File: config.mk
export PLATFORM = asap7
export DESIGN_NAME = if_fetch_unit
export DESIGN_NICKNAME = d
export VERILOG_FILES = /design/src/rtl/if_fetch_unit.sv
export SDC_FILE = /design/constraint.sdc
export NUM_CORES = 1
export LEC_CHECK = 0
export ABC_AREA = 1
export CAP_MARGIN = 20
export CELL_PAD_IN_SITES_DETAIL_PLACEMENT = 0
export CELL_PAD_IN_SITES_GLOBAL_PLACEMENT = 1
export CORE_ASPECT_RATIO = 0.8
export CORE_MARGIN = 1
export CORE_UTILIZATION = 50
export CORNER = TC
export DETAILED_ROUTE_END_ITERATION = 7
export DONT_BUFFER_PORTS = 1
export PLACE_DENSITY = 0.88
export SLEW_MARGIN = 30
export SYNTH_ARGS = -nofsm -noshare
export SYNTH_HDL_FRONTEND = slang
export SYNTH_SLANG_ARGS = --single-unit
export TNS_END_PERCENT = 10
File: constraint.sdc
# times in ps, capacitances in fF
create_clock -name clk -period 1340 [get_ports clk]
set_input_delay 268 -clock clk [delete_from_list [all_inputs] [get_ports clk]]
set_output_delay 268 -clock clk [all_outputs]
set_load 10 [all_outputs]
File: src/rtl/if_fetch_unit.sv
// Instruction-fetch stage: owns the fetch PC, keeps one imem request in flight and fills the IF/ID slot.
// Optional IF_MISALIGN_TRAP_EN adds if_misaligned and traps fetches from a misaligned PC.
module if_fetch_unit #(
    parameter logic [63:0] RESET_PC = 64'h0
) (
    input  logic        clk,
    input  logic        rst,
    input  logic        stall_i,
    input  logic        redirect_valid,
    input  logic [63:0] redirect_pc,
    output logic        imem_req_valid,
    input  logic        imem_req_ready,
    output logic [63:0] imem_addr,
    input  logic        imem_resp_valid,
    input  logic [31:0] imem_resp_data,
`ifdef IF_MISALIGN_TRAP_EN
    output logic        if_misaligned,
`endif
    output logic        if_valid,
    output logic [63:0] if_pc,
    output logic [31:0] if_inst
);

    typedef enum logic [1:0] {
        REQ   = 2'd0,
        WAIT  = 2'd1,
        DRAIN = 2'd2,
        HALT  = 2'd3
    } state_t;

    state_t      state;
    state_t      next_state;
    logic [63:0] pc;
    logic        slot_free;
    logic        trap;
    logic        resp_take;

    // A request may only go out when its response is guaranteed an empty slot.
    assign slot_free = !if_valid || !stall_i;
    assign resp_take = (state == WAIT) && imem_resp_valid && !redirect_valid;

`ifdef IF_MISALIGN_TRAP_EN
    assign trap = (state == REQ) && !redirect_valid && slot_free && (pc[1:0] != 2'b00);
`else
    assign trap = 1'b0;
`endif

    // NOTE: sequential state uses non-blocking assignments so every register samples pre-edge values.
    always_ff @(posedge clk or posedge rst) begin
        if (rst) begin
            state <= REQ;
        end else begin
            state <= next_state;
        end
    end

    always_comb begin
        // NOTE: default first so no path leaves next_state unassigned and infers a latch.
        next_state = state;
        case (state)
            REQ: begin
                if (redirect_valid) begin
                    next_state = REQ;
                end else if (trap) begin
                    next_state = HALT;
                end else if (imem_req_valid && imem_req_ready) begin
                    next_state = WAIT;
                end
            end
            WAIT: begin
                if (redirect_valid) begin
                    next_state = imem_resp_valid ? REQ : DRAIN;
                end else if (imem_resp_valid) begin
                    next_state = REQ;
                end
            end
            // The response that retires a drain may coincide with another redirect; pc still updates.
            DRAIN: begin
                if (imem_resp_valid) begin
                    next_state = REQ;
                end
            end
            HALT: begin
                if (redirect_valid) begin
                    next_state = REQ;
                end
            end
            default: next_state = REQ;
        endcase
    end

    always_comb begin
        imem_addr      = {pc[63:2], 2'b00};
        imem_req_valid = !rst && (state == REQ) && !redirect_valid && slot_free && !trap;
    end

    always_ff @(posedge clk or posedge rst) begin
        if (rst) begin
            pc       <= RESET_PC;
            if_valid <= 1'b0;
            if_pc    <= 64'h0;
            if_inst  <= 32'h0;
`ifdef IF_MISALIGN_TRAP_EN
            if_misaligned <= 1'b0;
`endif
        end else begin
            if (if_valid && !stall_i) begin
                if_valid <= 1'b0;
`ifdef IF_MISALIGN_TRAP_EN
                if_misaligned <= 1'b0;
`endif
            end
            if (redirect_valid) begin
                pc       <= redirect_pc;
                if_valid <= 1'b0;
`ifdef IF_MISALIGN_TRAP_EN
                if_misaligned <= 1'b0;
`endif
            end else if (resp_take) begin
                if_valid <= 1'b1;
                if_pc    <= pc;
                if_inst  <= imem_resp_data;
                pc       <= pc + 64'd4;
            end else if (trap) begin
                if_valid <= 1'b1;
                if_pc    <= pc;
                if_inst  <= 32'h0;
`ifdef IF_MISALIGN_TRAP_EN
                if_misaligned <= 1'b1;
`endif
            end
        end
    end

endmodule

==> results of run 1 <==
-- path summary, 6_finish.rpt --
check / slack [ps] / cells after the start / start / to
worst max-delay path: 669 / 4 / redirect_valid / imem_req_valid
worst min-delay path: 75 / 2 / pc[0]$_DFFE_PP0P_ / pc[0]$_DFFE_PP0P_
worst max register to register: 963 / 9 / state[0]$_DFFE_PP0P_ / pc[35]$_DFFE_PP0P_
worst min register to register: 75 / 2 / pc[0]$_DFFE_PP0P_ / pc[0]$_DFFE_PP0P_
max in group asynchronous: 1048 / 2 / rst / if_inst[5]$_DFFE_PP0P_
min in group asynchronous: 168 / 1 / rst / if_inst[31]$_DFFE_PP0P_
-- flip-flops by register name, summed over array words and instances (netlist names) --
signal and cells:
if_pc 64, pc 64, if_inst 32, state 2, if_valid 1
-- where the power goes --
group	internal, mW	switching [mW]
Combinational	0.0662	0.265
Sequential	0.203	0.0366
Clock	0.0721	0.0552
-- kinds of logic after synthesis --
kind of cell,after synthesis
and+or+nand+nor,485
buffers and inverters,298
AOI/OAI and AO/OA,242
DFF,163
xor gates and xnor gates,29
other,2
-- metal layers --
layer,track usage [%],vias up,share of wire [%]
M6,0.1897,2,0.19
M5,4.114,4,6.0
M3,20.27,765,44
M4,5.397,184,14
M2,26.15,5629,37
M7,0,-,0
M1,-,3726,-
-- stage by stage --
stage	utilization [%]	worst slack, ps	power (mW)	area [sq um]
finish	53.56	669.3	0.6978	164.9
global route	53.56	662.2	0.7157	164.9
CTS	53.18	672.7	0.7003	163.7
detailed placement	51.54	672.8	0.5738	158.6
global placement	51.53	673.2	0.5714	158.6
floorplan	-	168.1	0.5610	162.5
-- placed cells by master (no fill, tap or decap), drive strengths merged --
cell type,synthesis,routed
AND2,78,78
AND3,3,3
AO21,117,117
AO22,31,31
AO221,1,1
AOI21,17,17
AOI22,28,28
BUF,105,32
DFFASRHQN,163,163
INV,193,199
NAND2,139,139
NAND3,32,32
NOR2,217,217
NOR3,14,14
OA21,2,2
OAI21,46,46
OR3,2,2
TIEHI,1,163
TIELO,1,2
XOR2,29,29
-- worst max-delay path: stages --
cell and delay (ps):
INVx2 14, NAND2x1 16, INVx1 21, AND3x1 71
-- layout make-up --
cell class	instances	area, sq um	area share [%]
Clock buffer	23	4.564	2.768
Clock inverter	6	0.4957	0.3007
Inverter	193	8.544	5.182
Multi-Input combinational cell	756	77.16	46.80
Sequential cell	163	61.79	37.48
Tap cell	116	3.383	2.052
Tie cell	165	7.217	4.377
Timing Repair Buffer	9	1.720	1.044
==> flow_metrics.tcl, run 1 <==
set metrics [dict create \
    drtIter0Drc 256 \
    insertedDiodeCount 0 \
    htreeDepth 4 \
    synth.top_cell.area_share_pct 39.77 \
    dp.cells 1398 \
    synth_xor_area_share_pct 2.994 \
    power_density_nw_per_um2 4233 \
    die-area_sq_um 385.7 \
    synth-simple-area-share_pct 29.88 \
    wl_m3_mm 1.580 \
    fp.dieH_microns 17.77 \
    clockRootBuffer "BUFx4" \
    syn_avg_cell_area_sq_um 0.1275 \
    setup_viol 0 \
    die_w_microns 21.71 \
    area_growth_pct 6.119 \
    crit_arrival_ps 403 \
    dr_wl_m4_microns 495 \
    cts_buffer_depth 2 \
    finish.net_count 1407 \
    synth_comb_area_leader "simple AND/OR/NAND/NOR gates" \
    ant_nets 0 \
    port_buffers 0 \
    yosysTopAreaCell "DFFASRHQNx1" \
    clk_pin_slew_ps 16 \
    synthCells 1219 \
    max_slew.worst_pin.slew_ps 206.8 \
    synth-main-ff-cell "DFFASRHQNx1" \
    drc 0 \
    yosysMostFrequentCell "NOR2x1" \
    grt_pass1_wl_mm 5.419 \
    hold_violations 0 \
    dr.pass1.iters 4 \
    yosys-top-cells-area "DFFASRHQNx1 (40%), NOR2x1 (12%), NAND2x1 (7.5%), AO21x1 (6.6%), INVx1 (5.4%)" \
    drive_above_1_share_pct 12.32 \
    async_flop_share_pct 100.0 \
    fin_cells 1431 \
    synth_fa_ha_area_share_pct 0 \
    cts_buffers 17 \
    tritoncts "built" \
    fin_skew_ps 5.995 \
    route.vias.total 10310 \
    dpl.hpwl_mm 2.843 \
    overflow 0 \
    cts_resized 0 \
    period_needed_ps 670.7 \
    cap_violations 0 \
    synth_compound_area_share_pct 16.79 \
    rsz0062_at_grt "false" \
    ir_worst_vdd_mv 1.897 \
    post_drt_wl_per_cell_microns 2.538 \
    grt_pass1_vias 9355 \
    rows 58 \
    fin_tns_setup_ps 0 \
    crit_type "input port to primary output" \
    max_clock_freq_ghz 1.491 \
    whs_ps 75.06 \
    coreArea_sq_um 307.8 \
    synth_cell_types 24 \
    synth_commonest_cells "NOR2x1 (211), INVx1 (191), DFFASRHQNx1 (163)" \
    place.gp.congestion 0.6043 \
    ctsHoldBuffers 0 \
    m2_length_mm 1.330 \
    clock_latency_ps 86 \
    vias_per_cell 7.205 \
    p_leak_nw 100.3 \
    yosysWarnings 1 \
    fillCellCount 1683 \
    fin_crit_sh_pct 50.05 \
    grtUsageTotal_pct 11.27 \
    initial_core_util_pct 50.47 \
    cp.required_ps 1072 \
    endpoint_kind "primary output" \
    cp_max_fo 72 \
    synth_seq_cells 163 \
    cp-start-kind "input port" \
    cts.sinks 163 \
    routed_wirelength_mm 3.632 \
    pin_count 264 \
    post-cts-setup-buffer-count 0 \
    syn_area_sq_um 155.4 \
    worstHoldPathType "register to register" \
    slew_headroom_pct 35.37 \
    report.final.slew_viol_count 0 \
    grt_max_degree 97 \
    ys_seq_area_share_pct 39.77 \
    status "finished, final reports clean" \
]
No activity file was read; power rests on OpenSTA's default activity.
==> run 2, diff against run 1 <==
--- a/config.mk
+++ b/config.mk
@@ -11,11 +11,11 @@
 export CELL_PAD_IN_SITES_GLOBAL_PLACEMENT = 1
 export CORE_ASPECT_RATIO = 0.8
 export CORE_MARGIN = 1
-export CORE_UTILIZATION = 50
+export CORE_UTILIZATION = 45
 export CORNER = TC
 export DETAILED_ROUTE_END_ITERATION = 7
 export DONT_BUFFER_PORTS = 1
-export PLACE_DENSITY = 0.88
+export PLACE_DENSITY = 0.84
 export SLEW_MARGIN = 30
 export SYNTH_ARGS = -nofsm -noshare
 export SYNTH_HDL_FRONTEND = slang
==> constraint.sdc (replaced) <==
# times in ps, capacitances in fF
create_clock -name clk -period 610 [get_ports clk]
set_input_delay 122 -clock clk [delete_from_list [all_inputs] [get_ports clk]]
set_output_delay 122 -clock clk [all_outputs]
set_load 10 [all_outputs]
==> flow_metrics.tcl, run 2 (synthesized netlist as in run 1, its figures left out) <==
set metrics [dict create \
    status "finished, final reports clean" \
    cp-start-kind "register" \
    fin_crit_sh_pct 72.00 \
    multi_input_area_sq_um 77.16 \
    die_w_microns 22.77 \
    wl_m3_mm 1.598 \
    crit_arrival_ps 317 \
    max_slew.worst_pin.slew_ps 197.9 \
    port_buffers 0 \
    grt_pass1_wl_mm 5.546 \
    cp_top_family "simple AND/OR/NAND/NOR gates" \
    ctsHoldBuffers 0 \
    clockRootBuffer "BUFx4" \
    place.gp.congestion 0.6098 \
    clkPwrFrac_pct 17.2 \
    cts_buffers 17 \
    routed_wirelength_mm 3.768 \
    endpoint_kind "primary output" \
    rows 61 \
    whs_ps 26.20 \
    power_density_nw_per_um2 9182 \
    max_clock_freq_ghz 2.277 \
    period_needed_ps 439.2 \
    dr.pass1.iters 4 \
    power_mw 1.519 \
    m2_length_mm 1.369 \
    grt_pass1_vias 9452 \
    vias_per_cell 7.252 \
    crit_type "register to primary output" \
    p_leak_nw 101.3 \
    post-cts-setup-buffer-count 0 \
    final_util_pct 48.44 \
    p_sw_mw 0.7951 \
    hold_violations 0 \
    drive_above_1_share_pct 12.59 \
    tritoncts "built" \
    dpl.hpwl_mm 2.961 \
    ir_worst_vdd_mv 4.685 \
    finish.net_count 1410 \
    insertedDiodeCount 0 \
    layout_setup_ws_ps 170.8 \
    route.vias.total 10450 \
    layout_common_cells "NOR2x1 (211), INVx1 (189), DFFASRHQNx1 (163), TIEHIx1 (163), NAND2x1 (134)" \
    pre_cts_slack_ps 197.5 \
    cap_violations 0 \
    clock_latency_ps 91 \
    htreeDepth 4 \
    power_frac_seq_pct 34.6 \
    crit_chain "INVx1 -> NAND2x1 -> AND2x2 -> AND3x1" \
    slew_headroom_pct 38.15 \
    fin_tns_setup_ps 0 \
    regArea_sq_um 61.79 \
    cpPeakStageDelay_ps 68 \
    drtIter0Drc 222 \
    fin_skew_ps 10.04 \
    cts_buffer_depth 2 \
    cts.sinks 163 \
    cp_max_fo 2 \
    cts_resized 0 \
    fp.dieH_microns 18.62 \
    grtUsageTotal_pct 10.77 \
    p_sw_share_pct 52.34 \
    pin_count 264 \
    worstHoldPathType "input port to async pin" \
    report.final.slew_viol_count 0 \
    drc 0 \
    p_int_mw 0.7238 \
    post_drt_wl_per_cell_microns 2.615 \
    die-area_sq_um 424.0 \
    overflow 0 \
    coreArea_sq_um 341.5 \
    final_common_cell "NOR2x1" \
    dr_wl_m4_microns 541 \
    setup_viol 0 \
    slowest_stage "AND3x1" \
    area_growth_pct 6.485 \
    reg.largest.list "if_pc (64), pc (64), if_inst (32)" \
    initial_core_util_pct 45.49 \
    reg2reg_slack_ps 274 \
    cp.required_ps 488 \
    fillCellCount 1804 \
    grt_max_degree 89 \
    comb_power_share_pct 48.1 \
    ant_nets 0 \
    crit_buf_inv 1 \
    clk_pin_slew_ps 17 \
    rsz0062_at_grt "false" \
]
[run 2: cell count changes in the layout (fill, tap and decap cells not counted), sizes merged]
cell | previous run | this run
INV | 199 | 204
BUF | 32 | 31
[run 2: final cells by class]
| class | instances | share of cell area, % |
|---|---|---|
| Tie cell | 165 | 4.362 |
| Multi-Input combinational cell | 756 | 46.64 |
| Tap cell | 122 | 2.150 |
| Inverter | 193 | 5.156 |
| Timing Repair Buffer | 12 | 1.551 |
| Clock buffer | 19 | 2.186 |
| Sequential cell | 163 | 37.35 |
| Clock inverter | 11 | 0.6081 |
[run 2: through the flow]
stage	cells	area [sq um]
6_report	1441	165.4
5_1_grt	1441	165.4
4_1_cts	1437	164.4
3_5_place_dp	1407	159.8
3_3_place_gp	1405	158.9
2_1_floorplan	1382	162.5
[run 2: worst paths after layout]
check,start,to,cells after the start
max,if_valid$_DFFE_PP0P_,imem_req_valid,4
min,rst,if_inst[15]$_DFFE_PP0P_,1
max reg2reg,state[0]$_DFFE_PP0P_,if_pc[22]$_DFFE_PP0P_,8
min reg2reg,pc[1]$_DFFE_PP0P_,if_pc[1]$_DFFE_PP0P_,2
max in group asynchronous,rst,if_pc[21]$_DFFE_PP0P_,2
min in group clk,redirect_pc[32],pc[32]$_DFFE_PP0P_,2
[run 2: per-layer routing]
| metal | up-vias | GRT usage (%) | share of wire, % |
|---|---|---|---|
| M7 | - | 0 | 0 |
| M6 | 0 | 0 | 0 |
| M5 | 2 | 4.373 | 6.8 |
| M4 | 207 | 5.552 | 14 |
| M3 | 798 | 18.73 | 42 |
| M2 | 5710 | 25.14 | 36 |
| M1 | 3733 | - | - |
[run 2: power groups by stage]
stage | Clock (mW) | Combinational, mW | Sequential [mW]
2_1_floorplan | 0 | 0.708 | 0.522
3_3_place_gp | 0 | 0.729 | 0.532
3_5_place_dp | 0 | 0.733 | 0.532
4_1_cts | 0.265 | 0.734 | 0.527
5_1_grt | 0.274 | 0.755 | 0.533
6_report | 0.261 | 0.731 | 0.526
==> run 3, diff against run 2 <==
--- a/config.mk
+++ b/config.mk
@@ -5,17 +5,17 @@
 export SDC_FILE = /design/constraint.sdc
 export NUM_CORES = 1
 export LEC_CHECK = 0
-export ABC_AREA = 1
+export ABC_AREA = 0
 export CAP_MARGIN = 20
 export CELL_PAD_IN_SITES_DETAIL_PLACEMENT = 0
 export CELL_PAD_IN_SITES_GLOBAL_PLACEMENT = 1
 export CORE_ASPECT_RATIO = 0.8
 export CORE_MARGIN = 1
-export CORE_UTILIZATION = 45
+export CORE_UTILIZATION = 49
 export CORNER = TC
 export DETAILED_ROUTE_END_ITERATION = 7
 export DONT_BUFFER_PORTS = 1
-export PLACE_DENSITY = 0.84
+export PLACE_DENSITY = 0.86
 export SLEW_MARGIN = 30
 export SYNTH_ARGS = -nofsm -noshare
 export SYNTH_HDL_FRONTEND = slang
==> constraint.sdc (replaced) <==
# times in ps, capacitances in fF
create_clock -name clk -period 454 [get_ports clk]
set_input_delay 90.8 -clock clk [delete_from_list [all_inputs] [get_ports clk]]
set_output_delay 90.8 -clock clk [all_outputs]
set_load 10 [all_outputs]
==> flow_metrics.tcl, run 3 <==
set metrics [dict create \
    status "finished, final reports clean" \
    yosysWarnings 1 \
    fillCellCount 1353 \
    fin_cells 1148 \
    period_needed_ps 416.3 \
    clockRootBuffer "BUFx4" \
    cp_max_fo 12 \
    hold_violations 0 \
    yosysMostFrequentCell "INVx1" \
    power_mw 1.533 \
    synth_seq_cells 163 \
    report.final.slew_viol_count 0 \
    dp.cells 1117 \
    cts.sinks 163 \
    route.vias.total 8797 \
    synthCells 950 \
    r2r-end "pc[57]$_DFFE_PP0P_" \
    max_clock_freq_ghz 2.402 \
    pin_count 264 \
    fin_crit_sh_pct 91.69 \
    port_buffers 0 \
    grt_max_degree 99 \
    place.gp.congestion 0.5675 \
    synth_cell_types 31 \
    insertedDiodeCount 0 \
    cpPeakStageDelay_ps 81 \
    async_flop_share_pct 100.0 \
    drtIter0Drc 278 \
    drive_above_1_share_pct 19.29 \
    fin_tns_setup_ps 0 \
    crit_type "register to register" \
    tritoncts "built" \
    ant_nets 0 \
    cp.required_ps 518 \
    coreArea_sq_um 257.3 \
    htreeDepth 4 \
    grtUsageTotal_pct 10.29 \
    vias_per_cell 7.663 \
    cap_violations 0 \
    overflow 0 \
    dr.pass1.iters 4 \
    synth_commonest_cells "INVx1 (184), DFFASRHQNx1 (163), BUFx2 (112)" \
    slew_headroom_pct 34.71 \
    r2r_cells 6 \
    synth-main-ff-cell "DFFASRHQNx1" \
    endpoint_kind "register" \
    die_w_microns 20.06 \
    rows 53 \
    worstHoldPathType "input port to register" \
    setup_viol 0 \
    syn_avg_cell_area_sq_um 0.1345 \
    clk_pin_slew_ps 18 \
    yosysTopAreaCell "DFFASRHQNx1" \
    crit_chain "OR4x1 -> OR5x1 -> OR4x1 -> OR5x1 -> XNOR2x2 -> AO221x1" \
    p_leak_nw 85.44 \
    rsz0062_at_grt "false" \
    reg.largest.list "if_pc (64), pc (64), if_inst (32)" \
    fp.dieH_microns 16.44 \
    max_slew.worst_pin.slew_ps 208.9 \
    area_growth_pct 6.572 \
    layout_common_cells "INVx1 (183), DFFASRHQNx1 (163), TIEHIx1 (163)" \
    cp-start-kind "register" \
    drc 0 \
    ir_worst_vdd_mv 3.052 \
    finish.net_count 1134 \
    dpl.hpwl_mm 2.048 \
    cts_buffer_depth 2 \
    clock_latency_ps 87 \
    routed_wirelength_mm 2.867 \
    synth.top_cell.area_share_pct 48.35 \
    die-area_sq_um 329.8 \
    grt_pass1_vias 7693 \
    post_drt_wl_per_cell_microns 2.497 \
    cts_buffers 17 \
    yosys-top-cells-area "DFFASRHQNx1 (48%), OA21x2 (6.5%), BUFx2 (6.4%), INVx1 (6.3%), AO21x1 (4.0%)" \
    ys_seq_area_share_pct 48.35 \
    grt_pass1_wl_mm 4.264 \
    rr_startpoint "pc[13]$_DFFE_PP0P_" \
    slowest_stage "OR4x1" \
    power_density_nw_per_um2 11260 \
    crit_arrival_ps 481 \
    syn_area_sq_um 127.8 \
    final_common_cell "INVx1" \
    critPathCapture "pc[57]$_DFFE_PP0P_" \
    fin_skew_ps 7.485 \
    initial_core_util_pct 49.66 \
    critPathLaunch "pc[13]$_DFFE_PP0P_" \
    reg2reg_slack_ps 38 \
]
## run 3: cell count changes after synthesis, moves of 29 or more
cell	change
AND2x2	-68
NAND2x1	-87
OAI21x1	-32
XOR2x2	-29
AO22x1	-29
OR2x2	+44
OA21x2	+79
AO21x1	-58
NOR2x1	-163
NAND3x1	-32
OR3x1	+34
## run 3: how the worst min path moves through the flow
| stage | from | end | depth (start not counted) |
|---|---|---|---|
| 2_1_floorplan | if_pc[30]$_DFFE_PP0P_ | if_pc[30]$_DFFE_PP0P_ | 1 |
| 3_3_place_gp | if_pc[53]$_DFFE_PP0P_ | if_pc[53]$_DFFE_PP0P_ | 1 |
| 3_5_place_dp | if_pc[38]$_DFFE_PP0P_ | if_pc[38]$_DFFE_PP0P_ | 1 |
| 4_1_cts | redirect_valid | if_valid$_DFFE_PP0P_ | 1 |
| 5_1_grt | redirect_valid | if_valid$_DFFE_PP0P_ | 1 |
| 6_report | redirect_valid | if_valid$_DFFE_PP0P_ | 1 |
## run 3: logic make-up after synthesis
kind of cell              count (synthesis)  share of synthesized area (%)
buffers and inverters                   299                          12.94
and+or+nand+nor                         243                          17.46
AOI/OAI and AO/OA                       233                          19.91
DFF                                     163                          48.35
xor gates and xnor gates                 10                          1.278
other                                     2                        0.06845
## run 3: worst max-delay path: cells and delay by family, from the launching register on
kind	cells	cell delay, ps
xor+xnor	1	30
simple gates	4	263
compound gates	1	24
flops	1	72
## run 3: power breakdown
group          internal [mW]  switching (mW)  total, mW
Clock                  0.196           0.162      0.358
Sequential             0.506          0.0645      0.570
Combinational          0.124           0.481      0.605
Total                  0.826           0.707       1.53
## run 3: per-layer routing
layer  global-route usage [%]  vias up  wire length [microns]
M4                      6.143      177                    484
M2                      23.66     4763                   1001
M6                          0        0                      0
M3                      17.49      796                   1176
M7                          0        -                      0
M5                      4.183        0                    205
M1                          -     3061                      -
## run 3: what timing repair did
| item | in CTS | in global routing |
|---|---|---|
| hold endpoints to repair | 9 | 0 |
| hold buffers | 1 | 0 |
| gates resized for setup | 0 | 0 |
| setup buffers | 0 | 0 |
## run 3: area by class of cell
class | instances | area (sq um) | share of cell area, %
Multi-Input combinational cell | 486 | 49.38 | 36.26
Sequential cell | 163 | 61.79 | 45.37
Tie cell | 165 | 7.217 | 5.299
Clock inverter | 7 | 0.5978 | 0.4389
Clock buffer | 22 | 4.199 | 3.083
Inverter | 184 | 8.092 | 5.942
Timing Repair Buffer | 15 | 1.823 | 1.338
Tap cell | 106 | 3.091 | 2.270
## run 3: per-stage QoR
| stage | instance area [sq um] | utilization [%] | hold slack [ps] | setup WS [ps] |
|---|---|---|---|---|
| after floorplan | 135.0 | - | 56.17 | 44.33 |
| after global placement | 130.9 | 50.86 | 58.21 | 48.81 |
| after detailed placement | 130.9 | 50.86 | 58.19 | 47.40 |
| after CTS | 135.8 | 52.76 | 6.127 | 41.64 |
| after global routing | 136.2 | 52.93 | 2.750 | 28.85 |
| final | 136.2 | 52.93 | 6.768 | 37.73 |
